$ cat src/rtl/pong_key_pkg.sv
`default_nettype none
// +----------------------------------------------------------------------+
// | pong_key_pkg                                                         |
// | Shared constants, state encoding and move helper for pong key sched. |
// | Revision: 1.0                                                        |
// +----------------------------------------------------------------------+
package pong_key_pkg;

  localparam logic [7:0] KEY_W     = 8'h77;
  localparam logic [7:0] KEY_W_UC  = 8'h57;
  localparam logic [7:0] KEY_S     = 8'h73;
  localparam logic [7:0] KEY_S_UC  = 8'h53;
  localparam logic [7:0] KEY_UP    = 8'h92;
  localparam logic [7:0] KEY_DN    = 8'h93;
  localparam logic [7:0] KEY_SPACE = 8'h20;
  localparam logic [7:0] KEY_ESC   = 8'h1B;

  localparam logic [1:0] MV_NONE = 2'b00;
  localparam logic [1:0] MV_UP   = 2'b01;
  localparam logic [1:0] MV_DN   = 2'b10;

  // Bit positions inside the one-hot key select / held-key vector
  localparam int KEY_NUM   = 6;
  localparam int K_P1_UP   = 0;
  localparam int K_P1_DN   = 1;
  localparam int K_P2_UP   = 2;
  localparam int K_P2_DN   = 3;
  localparam int K_SPACE   = 4;
  localparam int K_ESC     = 5;

  typedef enum logic [1:0] {
    ST_IDLE = 2'd0,
    ST_ACK  = 2'd1,
    ST_WAIT = 2'd2
  } hs_state_t;

  function automatic logic [1:0] move_of(input logic up, input logic dn, input logic pause);
    logic [1:0] mv;
    mv = MV_NONE;
    if (!pause) begin
      if (up && !dn) mv = MV_UP;
      else if (dn && !up) mv = MV_DN;
    end
    return mv;
  endfunction

endpackage
`default_nettype wire

$ cat src/rtl/pong_key_decode.sv
`default_nettype none
// +----------------------------------------------------------------------+
// | pong_key_decode                                                      |
// | Maps a translated key code to a one-hot game-key select.             |
// | Revision: 1.0                                                        |
// +----------------------------------------------------------------------+
module pong_key_decode
  import pong_key_pkg::*;
(
  input  logic [7:0]         code,
  output logic [KEY_NUM-1:0] key_sel,
  output logic               known
);

  always_comb begin
    key_sel = '0;
    case (code)
      KEY_W, KEY_W_UC: key_sel[K_P1_UP] = 1'b1;
      KEY_S, KEY_S_UC: key_sel[K_P1_DN] = 1'b1;
      KEY_UP:          key_sel[K_P2_UP] = 1'b1;
      KEY_DN:          key_sel[K_P2_DN] = 1'b1;
      KEY_SPACE:       key_sel[K_SPACE] = 1'b1;
      KEY_ESC:         key_sel[K_ESC]   = 1'b1;
      default:         key_sel          = '0;
    endcase
    known = |key_sel;
  end

endmodule
`default_nettype wire

$ cat src/rtl/pong_key_sched.sv
`default_nettype none
// +----------------------------------------------------------------------+
// | pong_key_sched                                                       |
// | Drains PS/2 key events, tracks held game keys, issues paddle moves.  |
// | Revision: 1.0                                                        |
// +----------------------------------------------------------------------+
module pong_key_sched
  import pong_key_pkg::*;
#(
  parameter int ERR_CNT_W = 8
) (
  input  logic                 clk,
  input  logic                 rst,
  input  logic                 data_ready,
  input  logic [7:0]           scancode,
  input  logic                 released,
  input  logic                 err_ind,
  output logic                 read,
  input  logic                 frame_tick,
  output logic [1:0]           p1_move,
  output logic [1:0]           p2_move,
  output logic                 start_pulse,
  output logic                 paused,
  output logic [ERR_CNT_W-1:0] err_cnt
);

  localparam logic [ERR_CNT_W-1:0] c_err_one = 1;

  hs_state_t r_state;
  hs_state_t w_state_nxt;
  logic      w_read;
  logic      w_ack;

  logic [7:0]           r_code;
  logic                 r_rel;
  logic                 r_err;
  logic [KEY_NUM-1:0]   r_held;
  logic [KEY_NUM-1:0]   w_sel;
  logic                 w_known;
  logic [ERR_CNT_W-1:0] r_err_cnt;
  logic                 r_start;
  logic                 r_paused;
  logic [1:0]           r_p1;
  logic [1:0]           r_p2;

  pong_key_decode u_decode (
    .code    (r_code),
    .key_sel (w_sel),
    .known   (w_known)
  );

  always_ff @(posedge clk or posedge rst) begin
    if (rst) r_state <= ST_IDLE;
    else     r_state <= w_state_nxt;
  end

  // WAIT is unconditional so a lagging data_ready cannot re-trigger the same event
  always_comb begin
    w_state_nxt = r_state;
    w_read      = 1'b0;
    case (r_state)
      ST_IDLE: if (data_ready) w_state_nxt = ST_ACK;
      ST_ACK: begin
        w_read      = 1'b1;
        w_state_nxt = ST_WAIT;
      end
      ST_WAIT: w_state_nxt = ST_IDLE;
      default: w_state_nxt = ST_IDLE;
    endcase
  end

  assign w_ack = (r_state == ST_ACK);

  always_ff @(posedge clk or posedge rst) begin
    if (rst) begin
      r_code <= '0;
      r_rel  <= 1'b0;
      r_err  <= 1'b0;
    end else if (r_state == ST_IDLE && data_ready) begin
      r_code <= scancode;
      r_rel  <= released;
      r_err  <= err_ind;
    end
  end

  // Start and pause only react to edges of the held bit, so typematic repeats are inert
  always_ff @(posedge clk or posedge rst) begin
    if (rst) begin
      r_held    <= '0;
      r_err_cnt <= '0;
      r_start   <= 1'b0;
      r_paused  <= 1'b0;
    end else begin
      r_start <= 1'b0;
      if (w_ack) begin
        if (r_err) begin
          if (r_err_cnt != '1) r_err_cnt <= r_err_cnt + c_err_one;
        end else if (w_known) begin
          if (r_rel) begin
            r_held <= r_held & ~w_sel;
          end else begin
            r_held  <= r_held | w_sel;
            r_start <= w_sel[K_SPACE] & ~r_held[K_SPACE];
            if (w_sel[K_ESC] && !r_held[K_ESC]) r_paused <= ~r_paused;
          end
        end
      end
    end
  end

  always_ff @(posedge clk or posedge rst) begin
    if (rst) begin
      r_p1 <= MV_NONE;
      r_p2 <= MV_NONE;
    end else if (frame_tick) begin
      r_p1 <= move_of(r_held[K_P1_UP], r_held[K_P1_DN], r_paused);
      r_p2 <= move_of(r_held[K_P2_UP], r_held[K_P2_DN], r_paused);
    end
  end

  assign read        = w_read;
  assign p1_move     = r_p1;
  assign p2_move     = r_p2;
  assign start_pulse = r_start;
  assign paused      = r_paused;
  assign err_cnt     = r_err_cnt;

endmodule
`default_nettype wire
$ cat config.mk
export PLATFORM = ihp-sg13g2
export DESIGN_NAME = pong_key_sched
export DESIGN_NICKNAME = d
export VERILOG_FILES = /design/src/rtl/pong_key_pkg.sv /design/src/rtl/pong_key_decode.sv /design/src/rtl/pong_key_sched.sv
export SDC_FILE = /design/constraint.sdc
export NUM_CORES = 1
export LEC_CHECK = 0
export ABC_AREA = 1
export ABC_CLOCK_PERIOD_IN_PS = 1600
export BUFFER_PORTS_ARGS = -buffer_cell sg13g2_buf_2
export CAP_MARGIN = 20
export CORE_MARGIN = 20
export CORE_UTILIZATION = 30
export CTS_CLUSTER_DIAMETER = 100
export DETAILED_ROUTE_END_ITERATION = 7
export GPL_TIMING_DRIVEN = 0
export SYNTH_ARGS = -nofsm -noshare
export SYNTH_HDL_FRONTEND = slang
export SYNTH_HIERARCHICAL = 1
export SYNTH_SLANG_ARGS = --single-unit
$ cat constraint.sdc
create_clock -name clk -period 1.6 [get_ports clk]
set_clock_uncertainty 0.15 [all_clocks]
set_input_delay 0 -clock clk [delete_from_list [all_inputs] [get_ports clk]]
set_output_delay 0 -clock clk [all_outputs]
set_load 0.01 [all_outputs]
# Word-level counts from Yosys, hierarchy flattened
# Cells that the tools add are included.
# W data, S select, Z words.
[totals]
ff_bits = 32
latch_bits = 0
ramBits = 0
rom_bits = 0
in_bits = 14
out_inout_bits = 15
word_cells = 68
n_memories = 0
[classes]
add_sub_neg = 1
mul = 0
div = 0
n_lt_le_gt_ge = 0
eq_ne = 11
shift = 0
muxes = 20
bitwise_logic = 8
n_reduce_logical = 18
[ops]
columns = ["op", "count"]
rows = [
  ["$eq A8 B7 Y1 const B", 4],
  ["$eq A8 B8 Y1 const B", 2],
  ["$mux W2", 7],
  ["$mux W1", 11],
  ["$add A8 B1 Y8 const B", 1],
  ["$eq A8 B5 Y1 const B", 1],
  ["$eq A8 B6 Y1 const B", 1],
  ["$ne A8 B8 Y1 const B", 1],
  ["$and A6 B6 Y6", 1],
  ["$logic_and A1 B1 Y1", 6],
  ["$mux W6", 1],
  ["$not A6 Y6", 1],
  ["$or A6 B6 Y6", 1],
  ["$reduce_and A3 Y1", 2],
  ["$reduce_or A6 Y1", 1],
  ["$logic_not A1 Y1", 5],
  ["$reduce_and A5 Y1", 1],
  ["$not A1 Y1", 4],
  ["$pmux W2 S2", 1],
  ["$reduce_or A2 Y1", 2],
  ["$eq A2 B1 Y1 const B", 1],
  ["$logic_not A2 Y1", 1],
  ["$ne A2 B2 Y1 const B", 1],
  ["$and A1 B1 Y1", 1],
]

# Logic depth before layout (Yosys ltp)
# Gate-level depths: netlist of the first run.
[logic_depth]
depth_word = 7
ltp_mapped = 11
mapped_depth_nobuf = 11

# Hierarchy
# Netlist of the first run, hierarchy kept.
[by_module_without_submodules]
columns = ["module", "instances", "cells_per_inst", "area_each_um2", "seq_area_each_um2"]
rows = [
  ["pong_key_sched", 1, 120, 2442.2, 1567.6],
  ["pong_key_decode", 1, 38, 326.6, 0.0],
]

# Least setup slack after synthesis of the first run
# OpenSTA, ideal clock, no wires.
[synth_path]
kind = "reg2reg"
from = "register r_code[4]"
to = "register r_paused, in the netlist paused"
t_arrival_ns = 0.902
required_ns = 1.324
path_slack_ns = 0.423
stages_incl_launch_ff = 12
path_buffers = 0
synth_period_minus_slack_ns = 1.177
path_cell_list = "dfrbpq_1 inv_2 nor2_2 nand2_1 nor2_2 nor2_1 nand3_1 nand3_1 nor2b_2 nand2b_1 nor2_1 xnor2_1"
[synth_between]
word_cells_on_any_way = 19
[synth_rtl]
columns = ["item", "line_no", "rtl"]
rows = [
  ["from (decl)", "pong_key_sched.sv:34", "logic [7:0] r_code;"],
  ["from (signal assigned)", "pong_key_sched.sv:80", "r_code <= scancode;"],
  ["$eq A8 B5 Y1", "pong_key_decode.sv:17", "case (code)"],
  ["$mux W1", "pong_key_decode.sv:17", ""],
  ["net w_sel[5]", "pong_key_sched.sv:38", "logic [KEY_NUM-1:0] w_sel;"],
  ["$reduce_or A6 Y1", "pong_key_decode.sv:26", "known = |key_sel;"],
  ["net w_known", "pong_key_sched.sv:39", "logic w_known;"],
  ["$reduce_and A5 Y1 (no source line)", "--", ""],
  ["to (signal assigned)", "pong_key_sched.sv:104", "if (w_sel[K_ESC] && !r_held[K_ESC]) r_paused <= ~r_paused;"],
  ["to (decl)", "pong_key_sched.sv:42", "logic r_paused;"],
]
# The timed path passes the listed nets, and every way through them passes these cells.
# A chain may end at the register's enable or synchronous reset.

# Worst setup path in the final report of the first run
[layout_path]
from = "register r_state[1]"
to = "register r_code[7]"
[layout_between]
elab_chain_len = 2
[layout_rtl]
columns = ["item", "line_no", "rtl"]
rows = [
  ["from (decl)", "pong_key_sched.sv:29", "hs_state_t r_state;"],
  ["from (signal assigned)", "pong_key_sched.sv:54", "else r_state <= w_state_nxt;"],
  ["$logic_not A2 Y1", "pong_key_sched.sv:79", "end else if (r_state == ST_IDLE && data_ready) begin"],
  ["$logic_and A1 B1 Y1", "pong_key_sched.sv:79", ""],
]
# No other way between the ends.

==> results of run 1 <==
[cells in the mapped netlist]
cell type,instances,area [um^2]
xnor2_1,5,72.6
nand4_1,3,32.7
nand3_1,6,54.4
nand2_2,5,54.4
a21oi_1,1,9.07
inv_1,16,87.1
nor2_2,8,87.1
nand2b_1,3,27.2
buf_2,1,9.07
inv_4,2,21.8
nor3_2,4,65.3
nand2_1,22,160
nor4_1,1,10.9
inv_2,4,29.0
nor2_1,15,109
o21ai_1,11,99.8
dfrbpq_1,32,1570
nor2b_1,3,27.2
nor3_1,2,18.1
nand3b_1,4,50.8
nor2b_2,1,12.7
mux2_1,9,163
[registers in the layout, summed over array words and instances (netlist names)]
name and flops:
paused 1, r_err 1, r_rel 1, r_held 6, p1_move 2, r_code 8, p2_move 2, r_state 2
err_cnt 8, start_pulse 1
[report_power, final]
group          total [mW]  switching, mW  internal [mW]
clock               0.382          0.177          0.205
combinational       0.300          0.131          0.169
sequential           1.32         0.0834           1.24
[routing by layer]
metal	part of all wire, %	vias to the layer above
Metal1	-	650
Metal4	0.46	0
Metal5	0	-
Metal2	52	459
Metal3	48	8
[final timing paths]
path / end / slack [ns] / from / cells after the start
setup / recovery: r_code[7]$_DFFE_PP0P_ / 0.30 / r_state[1]$_DFFE_PP0P_ / 4
hold / removal: start_pulse$_DFF_PP0_ / 0.11 / r_held[4]$_DFFE_PP0P_ / 1
setup reg to reg: r_code[7]$_DFFE_PP0P_ / 0.30 / r_state[1]$_DFFE_PP0P_ / 4
hold reg to reg: start_pulse$_DFF_PP0_ / 0.11 / r_held[4]$_DFFE_PP0P_ / 1
max in group asynchronous: r_code[7]$_DFFE_PP0P_ / 0.43 / rst / 6
min in group asynchronous: err_cnt[4]$_DFFE_PP0P_ / 0.34 / rst / 4
[cell type report]
class                   count  share of cell area, %
multi-input cells         103                   30.5
plain buffers               1                  0.262
inverters                  22                   3.99
flip-flops and latches     32                   45.3
clock buffers               9                   3.78
repair buffers             50                   16.2
[placed cells by master (no fill, tap or decap), drive strengths merged]
master and instances:
a21oi 1, buf 44, dfrbpq 32, dlygate4sd3 16, inv 22, mux2 9
nand2 27, nand2b 3, nand3 6, nand3b 4, nand4 3, nor2 23
nor2b 4, nor3 6, nor4 1, o21ai 11, xnor2 5
[per-stage QoR]
stage / utilization (%) / instances / total power [mW] / hold slack, ns
after floorplan: - / 158 / 1.50 / -0.0762
after global placement: 34.9 / 186 / 1.59 / 0.0212
after detailed placement: 35.4 / 192 / 1.60 / 0.0237
after CTS: 39.9 / 217 / 2.03 / 0.108
after global routing: 39.9 / 217 / 2.10 / 0.135
final: 39.9 / 217 / 2.00 / 0.110
[kinds of logic (layout without fill, tap and decap cells)]
family	Yosys count	count (layout)
DFF	32	32
and+or+nand+nor	77	77
xor gates and xnor gates	5	5
muxes	9	9
AOI/OAI and AO/OA	12	12
buffers and inverters	23	82
==> summary.md, run 1 <==
| Metric | Value |
|---|---|
| Status | complete, no violations |
| GR peak layer | Metal2 |
| Crit path buffers/inverters | 2 |
| # IOs | 29 |
| Final hold violations | 0 |
| Worst-path clk slew | roughly 0.040 ns |
| Hold_buf cts | 16 |
| Fill cells | 530 |
| I/O Buffers | 28 |
| Post-route cell area | 3460 um^2 |
| # Taps | 0 |
| GR Layer Usage Metal4 | 0% |
| Metal2 Wirelength | ~2200 um |
| Post-synth cell types | 22 |
| Initial antenna violation count | 0 |
| RSZ-0062 raised after global routing | false |
| Simple-Gate Fraction of Synth Area | 25.6% |
| Setup Crit Path Kind | flip-flop to flip-flop |
| Synth Area per Inst | 17.5 um^2 |
| Fmax | around 770 MHz |
| Metal2 Resource Use GR | around 8% |
| # diodes | 0 |
| Hpwl dp | 3310 um |
| Syn Inst Count | around 160 |
| Place WS | around 0.32 ns |
| FF/Latch Area | approximately 1600 um^2 |
| H-tree lvl count | 3 |
| Post-DP Area | a little over 3000 um^2 |
| Crit path time final | ~1.3 ns |
| NumNets Final | around 230 |
| GR Util All Layers | under 10% |
| Final period utilization | 81.5% |
| DRT Pass-1 Iters | 4 |
| Clock Latency Late Sink | 0.22 ns |
| Post-CTS resize count | 0 |
| Clk buf depth | 2 |
| Slew HR | 90.4% |
| Sequential-to-total area share from yosys stat | 56.6% |
| Total number of vias | 1,117 |
| Number of global-route vias before repair | 1,221 |
| Die width | 136 um |
| CP Cell Sequence | nor3_2, buf_2, mux2_1, dlygate4sd3_1 |
| Initial Utilization | 32.0% |
| Largest net degree at the start of global routing | 9 |
| WP data required | 1.55 ns |
| Share of layout cells above drive strength 1 | 28.6% |
| Max-fanout violation count | 0 |
| Critical path's top delay family | buffers and inverters |
| Type of origin of the critical path | flip-flop |
| GRT Metal3 Usage | 6.25% |
| Critical path endpoint category | flip-flop |
| Num CTS Buffers | 9 |
| DRT iter0 DRCs | 30 |
| Cell Pwr Density | 580 nW/um^2 |
| Mean routed wirelength per cell | 20.0 um |
| DIE AREA | 18,500 um^2 |
| CTS tree | done |
| TNS Setup | 0 ns |
| Crit path max fanout | 4 |
| # clock sinks | 32 |
| Largest family of logic cells by synthesized area | simple AND/OR/NAND/NOR gates |
| Hold crit path type | flip-flop to flip-flop |
| MaxCap Viol Count | 0 |
| Max VDD drop | 0.00347 V |
| # rows | 24 |
| DR DRC count | 0 |
| Total grt overflow | 0 |
| Post-DRT Antenna Nets | 0 |
| Clk root buf | buf_4 |
| Footprint of the multi-input gates | 1050 um^2 |
| Worst path slowest cell | dlygate4sd3_1 |
| Synth Cell Area | 2770 um^2 |
| First-pass GRT wire length | 6850 um |
| WL Metal3 | about 2100 um |
| Routed length on Metal4 | 20 um |
| Routed wire length | 4330 um |
| Area delta synth->final | 24.9% |
| Setup WS post-layout | 0.295 ns |
| Compound-Gate Fraction of Synth Area | 3.93% |
| Vias/cell | 5.15 |
| XOR/XNOR Fraction of Synth Area | 2.62% |
| Synth Warn # | 4 |
| Final GP Congestion | 0.480 |
| Measured slew at the worst slew-check pin | 0.242 ns |
| Number of setup buffers added after CTS | 0 |
| Fin. max-slew vios | 0 |
| Mapped Nets | 172 |
| Final setup viols | 0 |
| Largest stage delay on the critical path | roughly 0.37 ns |
| Die Ht | 136 um |
| Total core area | 8670 um^2 |
| Lkg Pwr | 345 nW |
| Number of synthesized register bits | 32 |
| Multiplexer share of the synthesized area | around 5.9% |
| CP Data Arrival Time | 1.26 ns |
No activity file was read; power rests on OpenSTA's default activity.
==> inputs of run 2 (changes only) <==
--- a/config.mk
+++ b/config.mk
@@ -6,7 +6,7 @@
 export NUM_CORES = 1
 export LEC_CHECK = 0
 export ABC_AREA = 1
-export ABC_CLOCK_PERIOD_IN_PS = 1600
+export ABC_CLOCK_PERIOD_IN_PS = 1350
 export BUFFER_PORTS_ARGS = -buffer_cell sg13g2_buf_2
 export CAP_MARGIN = 20
 export CORE_MARGIN = 20
==> constraint.sdc (replaced) <==
create_clock -name clk -period 1.35 [get_ports clk]
set_clock_uncertainty 0.15 [all_clocks]
set_input_delay 0 -clock clk [delete_from_list [all_inputs] [get_ports clk]]
set_output_delay 0 -clock clk [all_outputs]
set_load 0.01 [all_outputs]
==> summary.md, run 2 (same netlist as run 1, synthesis figures left out) <==
| Metric | Value |
|---|---|
| TNS Setup | 0 ns (unchanged) |
| Die Ht | 136 um (unchanged) |
| Lkg Pwr | 343 nW (was 345 nW) |
| Hpwl dp | 3310 um (unchanged) |
| Most frequent cells in the layout | 29 x buf_2, 25 x dfrbpq_1, 21 x nand2_1 (was 32 x dfrbpq_1, 29 x buf_2, 22 x nand2_1) |
| CTS tree | done (unchanged) |
| H-tree lvl count | 3 (unchanged) |
| Total number of vias | 1,120 (was 1,117) |
| Final hold violations | 0 (unchanged) |
| # IOs | 29 (unchanged) |
| Total core area | 8670 um^2 (unchanged) |
| Critical path's top delay family | buffers and inverters (unchanged) |
| Fill cells | 531 (was 530) |
| Initial antenna violation count | 0 (unchanged) |
| Post-DRT Antenna Nets | 0 (unchanged) |
| Metal2 Wirelength | 2290 um (was 2240 um) |
| Type of origin of the critical path | flip-flop (unchanged) |
| Vias/cell | 5.14 (was 5.15) |
| Final GP Congestion | 0.480 (unchanged) |
| Status | complete, no violations (unchanged) |
| # rows | 24 (unchanged) |
| Share of layout cells above drive strength 1 | 33.0% (was 28.6%) |
| Routed length on Metal4 | 20 um (unchanged) |
| Final non-filler cell total | 218 (was 217) |
| Measured slew at the worst slew-check pin | 0.242 ns (about the same) |
| Num CTS Buffers | 9 (unchanged) |
| Critical path endpoint category | flip-flop (unchanged) |
| DR DRC count | 0 (unchanged) |
| Crit path buffers/inverters | 2 (unchanged) |
| RR Startpoint | r_state[1]$_DFFE_PP0P_ (unchanged) |
| Hold crit path type | flip-flop to flip-flop (unchanged) |
| I/O Buffers | 28 (unchanged) |
| Area delta synth->final | 26.0% (was 24.9%) |
| Reg2Reg Setup Slack | 0.04 ns (was 0.30 ns) |
| Fmax | 764 MHz (was 767 MHz) |
| GR Util All Layers | 3.52% (unchanged) |
| First-pass GRT wire length | 6850 um (unchanged) |
| Number of global-route vias before repair | 1,221 (unchanged) |
| Cell Pwr Density | 687 nW/um^2 (was 580 nW/um^2) |
| MaxCap Viol Count | 0 (unchanged) |
| Fin. max-slew vios | 0 (unchanged) |
| Placed cell count | 192 (unchanged) |
| DIE AREA | 18,500 um^2 (unchanged) |
| WL Metal3 | 2080 um (was 2070 um) |
| CP endpoint | r_code[7]$_DFFE_PP0P_ (unchanged) |
| Final period utilization | 96.9% (was 81.5%) |
| Die width | 136 um (unchanged) |
| DRT Pass-1 Iters | 4 (unchanged) |
| # clock sinks | 32 (unchanged) |
| Setup Crit Path Kind | flip-flop to flip-flop (unchanged) |
| Clk root buf | buf_4 (unchanged) |
| Routed wire length | 4390 um (was 4330 um) |
| Worst path depth | 4 (unchanged) |
| DRT iter0 DRCs | 33 (was 30) |
| R2r endpoint | r_code[7]$_DFFE_PP0P_ (unchanged) |
| Max-fanout violation count | 0 (unchanged) |
| Total grt overflow | 0 (unchanged) |
| Slew HR | 90.4% (about the same) |
| # diodes | 0 (unchanged) |
| CP Cell Sequence | nor3_2, buf_2, mux2_1, dlygate4sd3_1 (unchanged) |
| Largest stage delay on the critical path | 0.37 ns (about the same) |
| Clk buf depth | 2 (unchanged) |
| Max VDD drop | 0.00412 V (was 0.00347 V) |
| Setup crit start | r_state[1]$_DFFE_PP0P_ (unchanged) |
| Reg2reg path depth | 4 (unchanged) |
| Worst path slowest cell | dlygate4sd3_1 (unchanged) |
| Mean routed wirelength per cell | 20.2 um (was 20.0 um) |
| CP Data Arrival Time | 1.26 ns (about the same) |
| Initial Utilization | 32.0% (unchanged) |
| Clock Latency Late Sink | 0.22 ns (about the same) |
| WP data required | 1.30 ns (was 1.55 ns) |
| Crit path max fanout | 4 (unchanged) |
| NumNets Final | 234 (was 233) |
| Crit path time final | 1.31 ns (was 1.30 ns) |
| Worst-path clk slew | 0.04 ns (about the same) |
| Largest net degree at the start of global routing | 9 (unchanged) |
| Leading cell type in the layout, fill and taps excluded | buf_2 (was dfrbpq_1) |
| # Taps | 0 (unchanged) |
| Final setup viols | 0 (unchanged) |
run 2: worst min-delay path by stage:
stage                     startpoint                     end  slack (ns)  depth (start not counted)
2_1_floorplan             frame_tick  p2_move[0]$_DFFE_PP0P_       -0.08                          1
3_3_place_gp              frame_tick  p2_move[0]$_DFFE_PP0P_        0.02                          2
3_5_place_dp              frame_tick  p2_move[0]$_DFFE_PP0P_        0.02                          2
4_1_cts        r_held[4]$_DFFE_PP0P_   start_pulse$_DFF_PP0_        0.11                          1
5_1_grt        r_held[4]$_DFFE_PP0P_   start_pulse$_DFF_PP0_        0.14                          1
6_report       r_held[4]$_DFFE_PP0P_   start_pulse$_DFF_PP0_        0.11                          1
run 2: worst reg2reg max path, delay by kind of cell (launching register included):
kind / cells / stage delay (ns)
multiplexers: 1 / 0.15
flip-flops: 1 / 0.22
buffers and inverters: 2 / 0.50
AND/OR/NAND/NOR: 1 / 0.17
run 2: final cells by class:
type	count	area, um^2	share of cell area, %
flip-flops and latches	32	1580	45.3
multi-input cells	103	1060	30.4
repair buffers	51	566	16.2
inverters	22	140	4.01
clock buffers	9	131	3.75
plain buffers	1	9.07	0.260
run 2: power by group:
part	total, mW	switching, mW	internal [mW]
combinational	0.363	0.159	0.204
sequential	1.58	0.100	1.48
clock	0.453	0.210	0.243
run 2: timing repair:
action                     in CTS  in global routing
resized for setup               0                 10
setup endpoints to repair       0                  7
setup buffers                   0                  1
hold buffers                   16                  0
hold endpoints to repair       18                  0
run 2: stage by stage:
| stage | hold WS [ns] | total power, mW | util, % | setup slack, ns | instance area [um^2] |
|---|---|---|---|---|---|
| floorplan | -0.0762 | 1.78 | - | 0.173 | 2770 |
| global placement | 0.0212 | 1.89 | 34.9 | 0.0760 | 3020 |
| detailed placement | 0.0237 | 1.90 | 35.4 | 0.0714 | 3070 |
| CTS | 0.108 | 2.41 | 39.9 | 0.0352 | 3460 |
| global route | 0.138 | 2.51 | 40.2 | -0.000393 | 3490 |
| finish | 0.109 | 2.40 | 40.2 | 0.0419 | 3490 |
run 2: layer usage:
metal / share of wire [%] / GRT usage [%] / vias to the layer above
Metal1: - / - / 653
Metal2: 52 / 8.04 / 459
Metal3: 47 / 6.25 / 8
Metal4: 0.46 / 0 / 0
Metal5: 0 / 0 / -
==> inputs of run 3 (changes only) <==
--- a/config.mk
+++ b/config.mk
@@ -10,10 +10,11 @@
 export BUFFER_PORTS_ARGS = -buffer_cell sg13g2_buf_2
 export CAP_MARGIN = 20
 export CORE_MARGIN = 20
-export CORE_UTILIZATION = 30
+export CORE_UTILIZATION = 50
 export CTS_CLUSTER_DIAMETER = 100
 export DETAILED_ROUTE_END_ITERATION = 7
 export GPL_TIMING_DRIVEN = 0
+export PLACE_DENSITY = 0.74
 export SYNTH_ARGS = -nofsm -noshare
 export SYNTH_HDL_FRONTEND = slang
 export SYNTH_HIERARCHICAL = 1
==> summary.md, run 3 (same netlist as run 1, synthesis figures left out) <==
| Metric | Value |
|---|---|
| Status | complete, no violations (unchanged) |
| MaxCap Viol Count | 0 (unchanged) |
| Max VDD drop | 0.00641 V (was 0.00412 V) |
| Total number of vias | 1,218 (was 1,120) |
| Total core area | 5030 um^2 (was 8670 um^2) |
| First-pass GRT wire length | 7350 um (was 6850 um) |
| GRT Metal3 Usage | 7.81% (was 6.25%) |
| Mean routed wirelength per cell | 20.4 um (was 20.2 um) |
| # clock sinks | 32 (unchanged) |
| # diodes | 0 (unchanged) |
| Die Ht | 114 um (was 136 um) |
| Post-DRT Antenna Nets | 0 (unchanged) |
| Fin. max-slew vios | 0 (unchanged) |
| Fmax | 783 MHz (was 764 MHz) |
| CP Data Arrival Time | 1.22 ns (was 1.26 ns) |
| Final period utilization | 94.6% (was 96.9%) |
| Num CTS Buffers | 9 (unchanged) |
| # Taps | 0 (unchanged) |
| Worst path depth | 10 (was 4) |
| TNS Setup | 0 ns (unchanged) |
| CP Cell Sequence | nor2_2, nand2_2, nor2_2, nor2_2, nand3_1, nand3_1, nor2b_2, nand2b_1, nor2_2, xnor2_1 (was nor3_2, buf_2, mux2_1, dlygate4sd3_1) |
| DR DRC count | 0 (unchanged) |
| RSZ-0062 raised after global routing | true |
| Initial antenna violation count | 0 (unchanged) |
| Lkg Pwr | 115 nW (was 343 nW) |
| Placed cell count | 192 (unchanged) |
| Largest stage delay on the critical path | 0.21 ns (was 0.37 ns) |
| DIE AREA | 13,100 um^2 (was 18,500 um^2) |
| Cell Pwr Density | 684 nW/um^2 (was 687 nW/um^2) |
| WP data required | 1.29 ns (was 1.30 ns) |
| Clk root buf | buf_4 (unchanged) |
| H-tree lvl count | 3 (unchanged) |
| Final setup viols | 0 (unchanged) |
| DRT Pass-1 Iters | 4 (unchanged) |
| WHS | 0.00295 ns (was 0.109 ns) |
| Measured slew at the worst slew-check pin | 0.244 ns (was 0.242 ns) |
| Clk buf depth | 2 (unchanged) |
| GR Util All Layers | 5.28% (was 3.52%) |
| Metal2 Resource Use GR | 14.1% (was 8.04%) |
| Vias/cell | 5.37 (was 5.14) |
| Total grt overflow | 0 (unchanged) |
| Worst path slowest cell | dfrbpq_2 (was dlygate4sd3_1) |
| Hold crit path type | input pin to async pin (was flip-flop to flip-flop) |
| Final non-filler cell total | 227 (was 218) |
| Initial Utilization | 55.1% (was 32.0%) |
| CTS tree | done (unchanged) |
| NumNets Final | 243 (was 234) |
| Routed wire length | 4630 um (was 4390 um) |
| Top cell by count, worst path | nor2_2 |
| Crit path max fanout | 5 (was 4) |
| Largest net degree at the start of global routing | 9 (unchanged) |
| Leading cell type in the layout, fill and taps excluded | buf_2 (unchanged) |
| Most frequent cells in the layout | 29 x buf_2, 24 x dfrbpq_1, 18 x nand2_1, 18 x buf_1, 15 x inv_1 (was 29 x buf_2, 25 x dfrbpq_1, 21 x nand2_1) |
| Critical path's top delay family | simple AND/OR/NAND/NOR gates (was buffers and inverters) |
| Fill cells | 237 (was 531) |
| Crit path time final | 1.28 ns (was 1.31 ns) |
| Final GP Congestion | 0.502 (was 0.480) |
| GR Layer Usage Metal4 | 0% (unchanged) |
| GR peak layer | Metal2 (unchanged) |
| # rows | 18 (was 24) |
| Place WS | 0.0467 ns (was 0.0714 ns) |
| Setup Crit Path Kind | flip-flop to flip-flop (unchanged) |
| # IOs | 29 (unchanged) |
| Clock Latency Late Sink | 0.21 ns (was 0.22 ns) |
| Area delta synth->final | 28.6% (was 26.0%) |
| Slew HR | 90.3% (was 90.4%) |
| Worst-path clk slew | 0.04 ns (about the same) |
| Reg2reg path depth | 10 (was 4) |
| Critical path endpoint category | flip-flop (unchanged) |
| Setup WS post-layout | 0.0727 ns (was 0.0419 ns) |
| Share of layout cells above drive strength 1 | 35.2% (was 33.0%) |
| Final hold violations | 0 (unchanged) |
| Type of origin of the critical path | flip-flop (unchanged) |
| Number of global-route vias before repair | 1,229 (was 1,221) |
| Max-fanout violation count | 0 (unchanged) |
| Hpwl dp | 3470 um (was 3310 um) |
| DRT iter0 DRCs | 74 (was 33) |
| Crit path buffers/inverters | 0 (was 2) |
| Die width | 114 um (was 136 um) |
| I/O Buffers | 28 (unchanged) |
-- run 3: cell types whose count changed in the layout (fill, tap and decap cells not counted), sizes merged --
cell         previous run  this run
buf                    45        56
dlygate4sd3            16        14
-- run 3: metal layers --
layer	up-vias	routed length (um)
Metal1	672	-
Metal4	0	63
Metal5	-	0
Metal3	10	1940
Metal2	536	2630
-- run 3: what timing repair did --
item,4_1_cts,5_1_grt
setup buffers,0,12
setup endpoints to repair,0,7
resized for setup,0,18
endpoints found under the hold margin,15,0
hold buffers,14,0
-- run 3: final cells by class --
class                      count  area, um^2  area share [%]
buffer                         1        9.07           0.255
clock buffer                   9         131            3.67
inverter                      22         140            3.92
multi-input combinational    103        1090            30.5
sequential                    32        1580            44.4
timing repair buffer          60         613            17.2
-- run 3: metrics by stage --
step                      total power, mW  util, %  cell area (um^2)
after CTS                            2.40     68.1              3430
after floorplan                      1.78        -              2770
after global routing                 2.54     70.8              3560
final                                2.44     70.8              3560
after global placement               1.88     60.1              3020
after detailed placement             1.91     61.0              3070
-- run 3: final timing paths --
kind / startpoint / to / slack, ns
max reg2reg: r_code[2]$_DFFE_PP0P_ / paused$_DFFE_PP0P_ / 0.07
max: r_code[2]$_DFFE_PP0P_ / paused$_DFFE_PP0P_ / 0.07
max in group asynchronous: rst / r_held[3]$_DFFE_PP0P_ / 0.50
min in group clk: r_held[4]$_DFFE_PP0P_ / start_pulse$_DFF_PP0_ / 0.11
min reg2reg: r_held[4]$_DFFE_PP0P_ / start_pulse$_DFF_PP0_ / 0.11
min: rst / r_held[5]$_DFFE_PP0P_ / 0.003
-- run 3: worst reg2reg max path, delay by kind of cell (launching register included) --
kind / cells / stage delay [ns]
XOR/XNOR: 1 / 0.08
flip-flops: 1 / 0.21
AND/OR/NAND/NOR: 9 / 0.71
-- run 3: power by group --
| part | internal, mW | total, mW | switching (mW) |
|---|---|---|---|
| Sequential | 1.48 | 1.58 | 0.102 |
| Clock | 0.243 | 0.449 | 0.206 |
| Combinational | 0.215 | 0.401 | 0.186 |
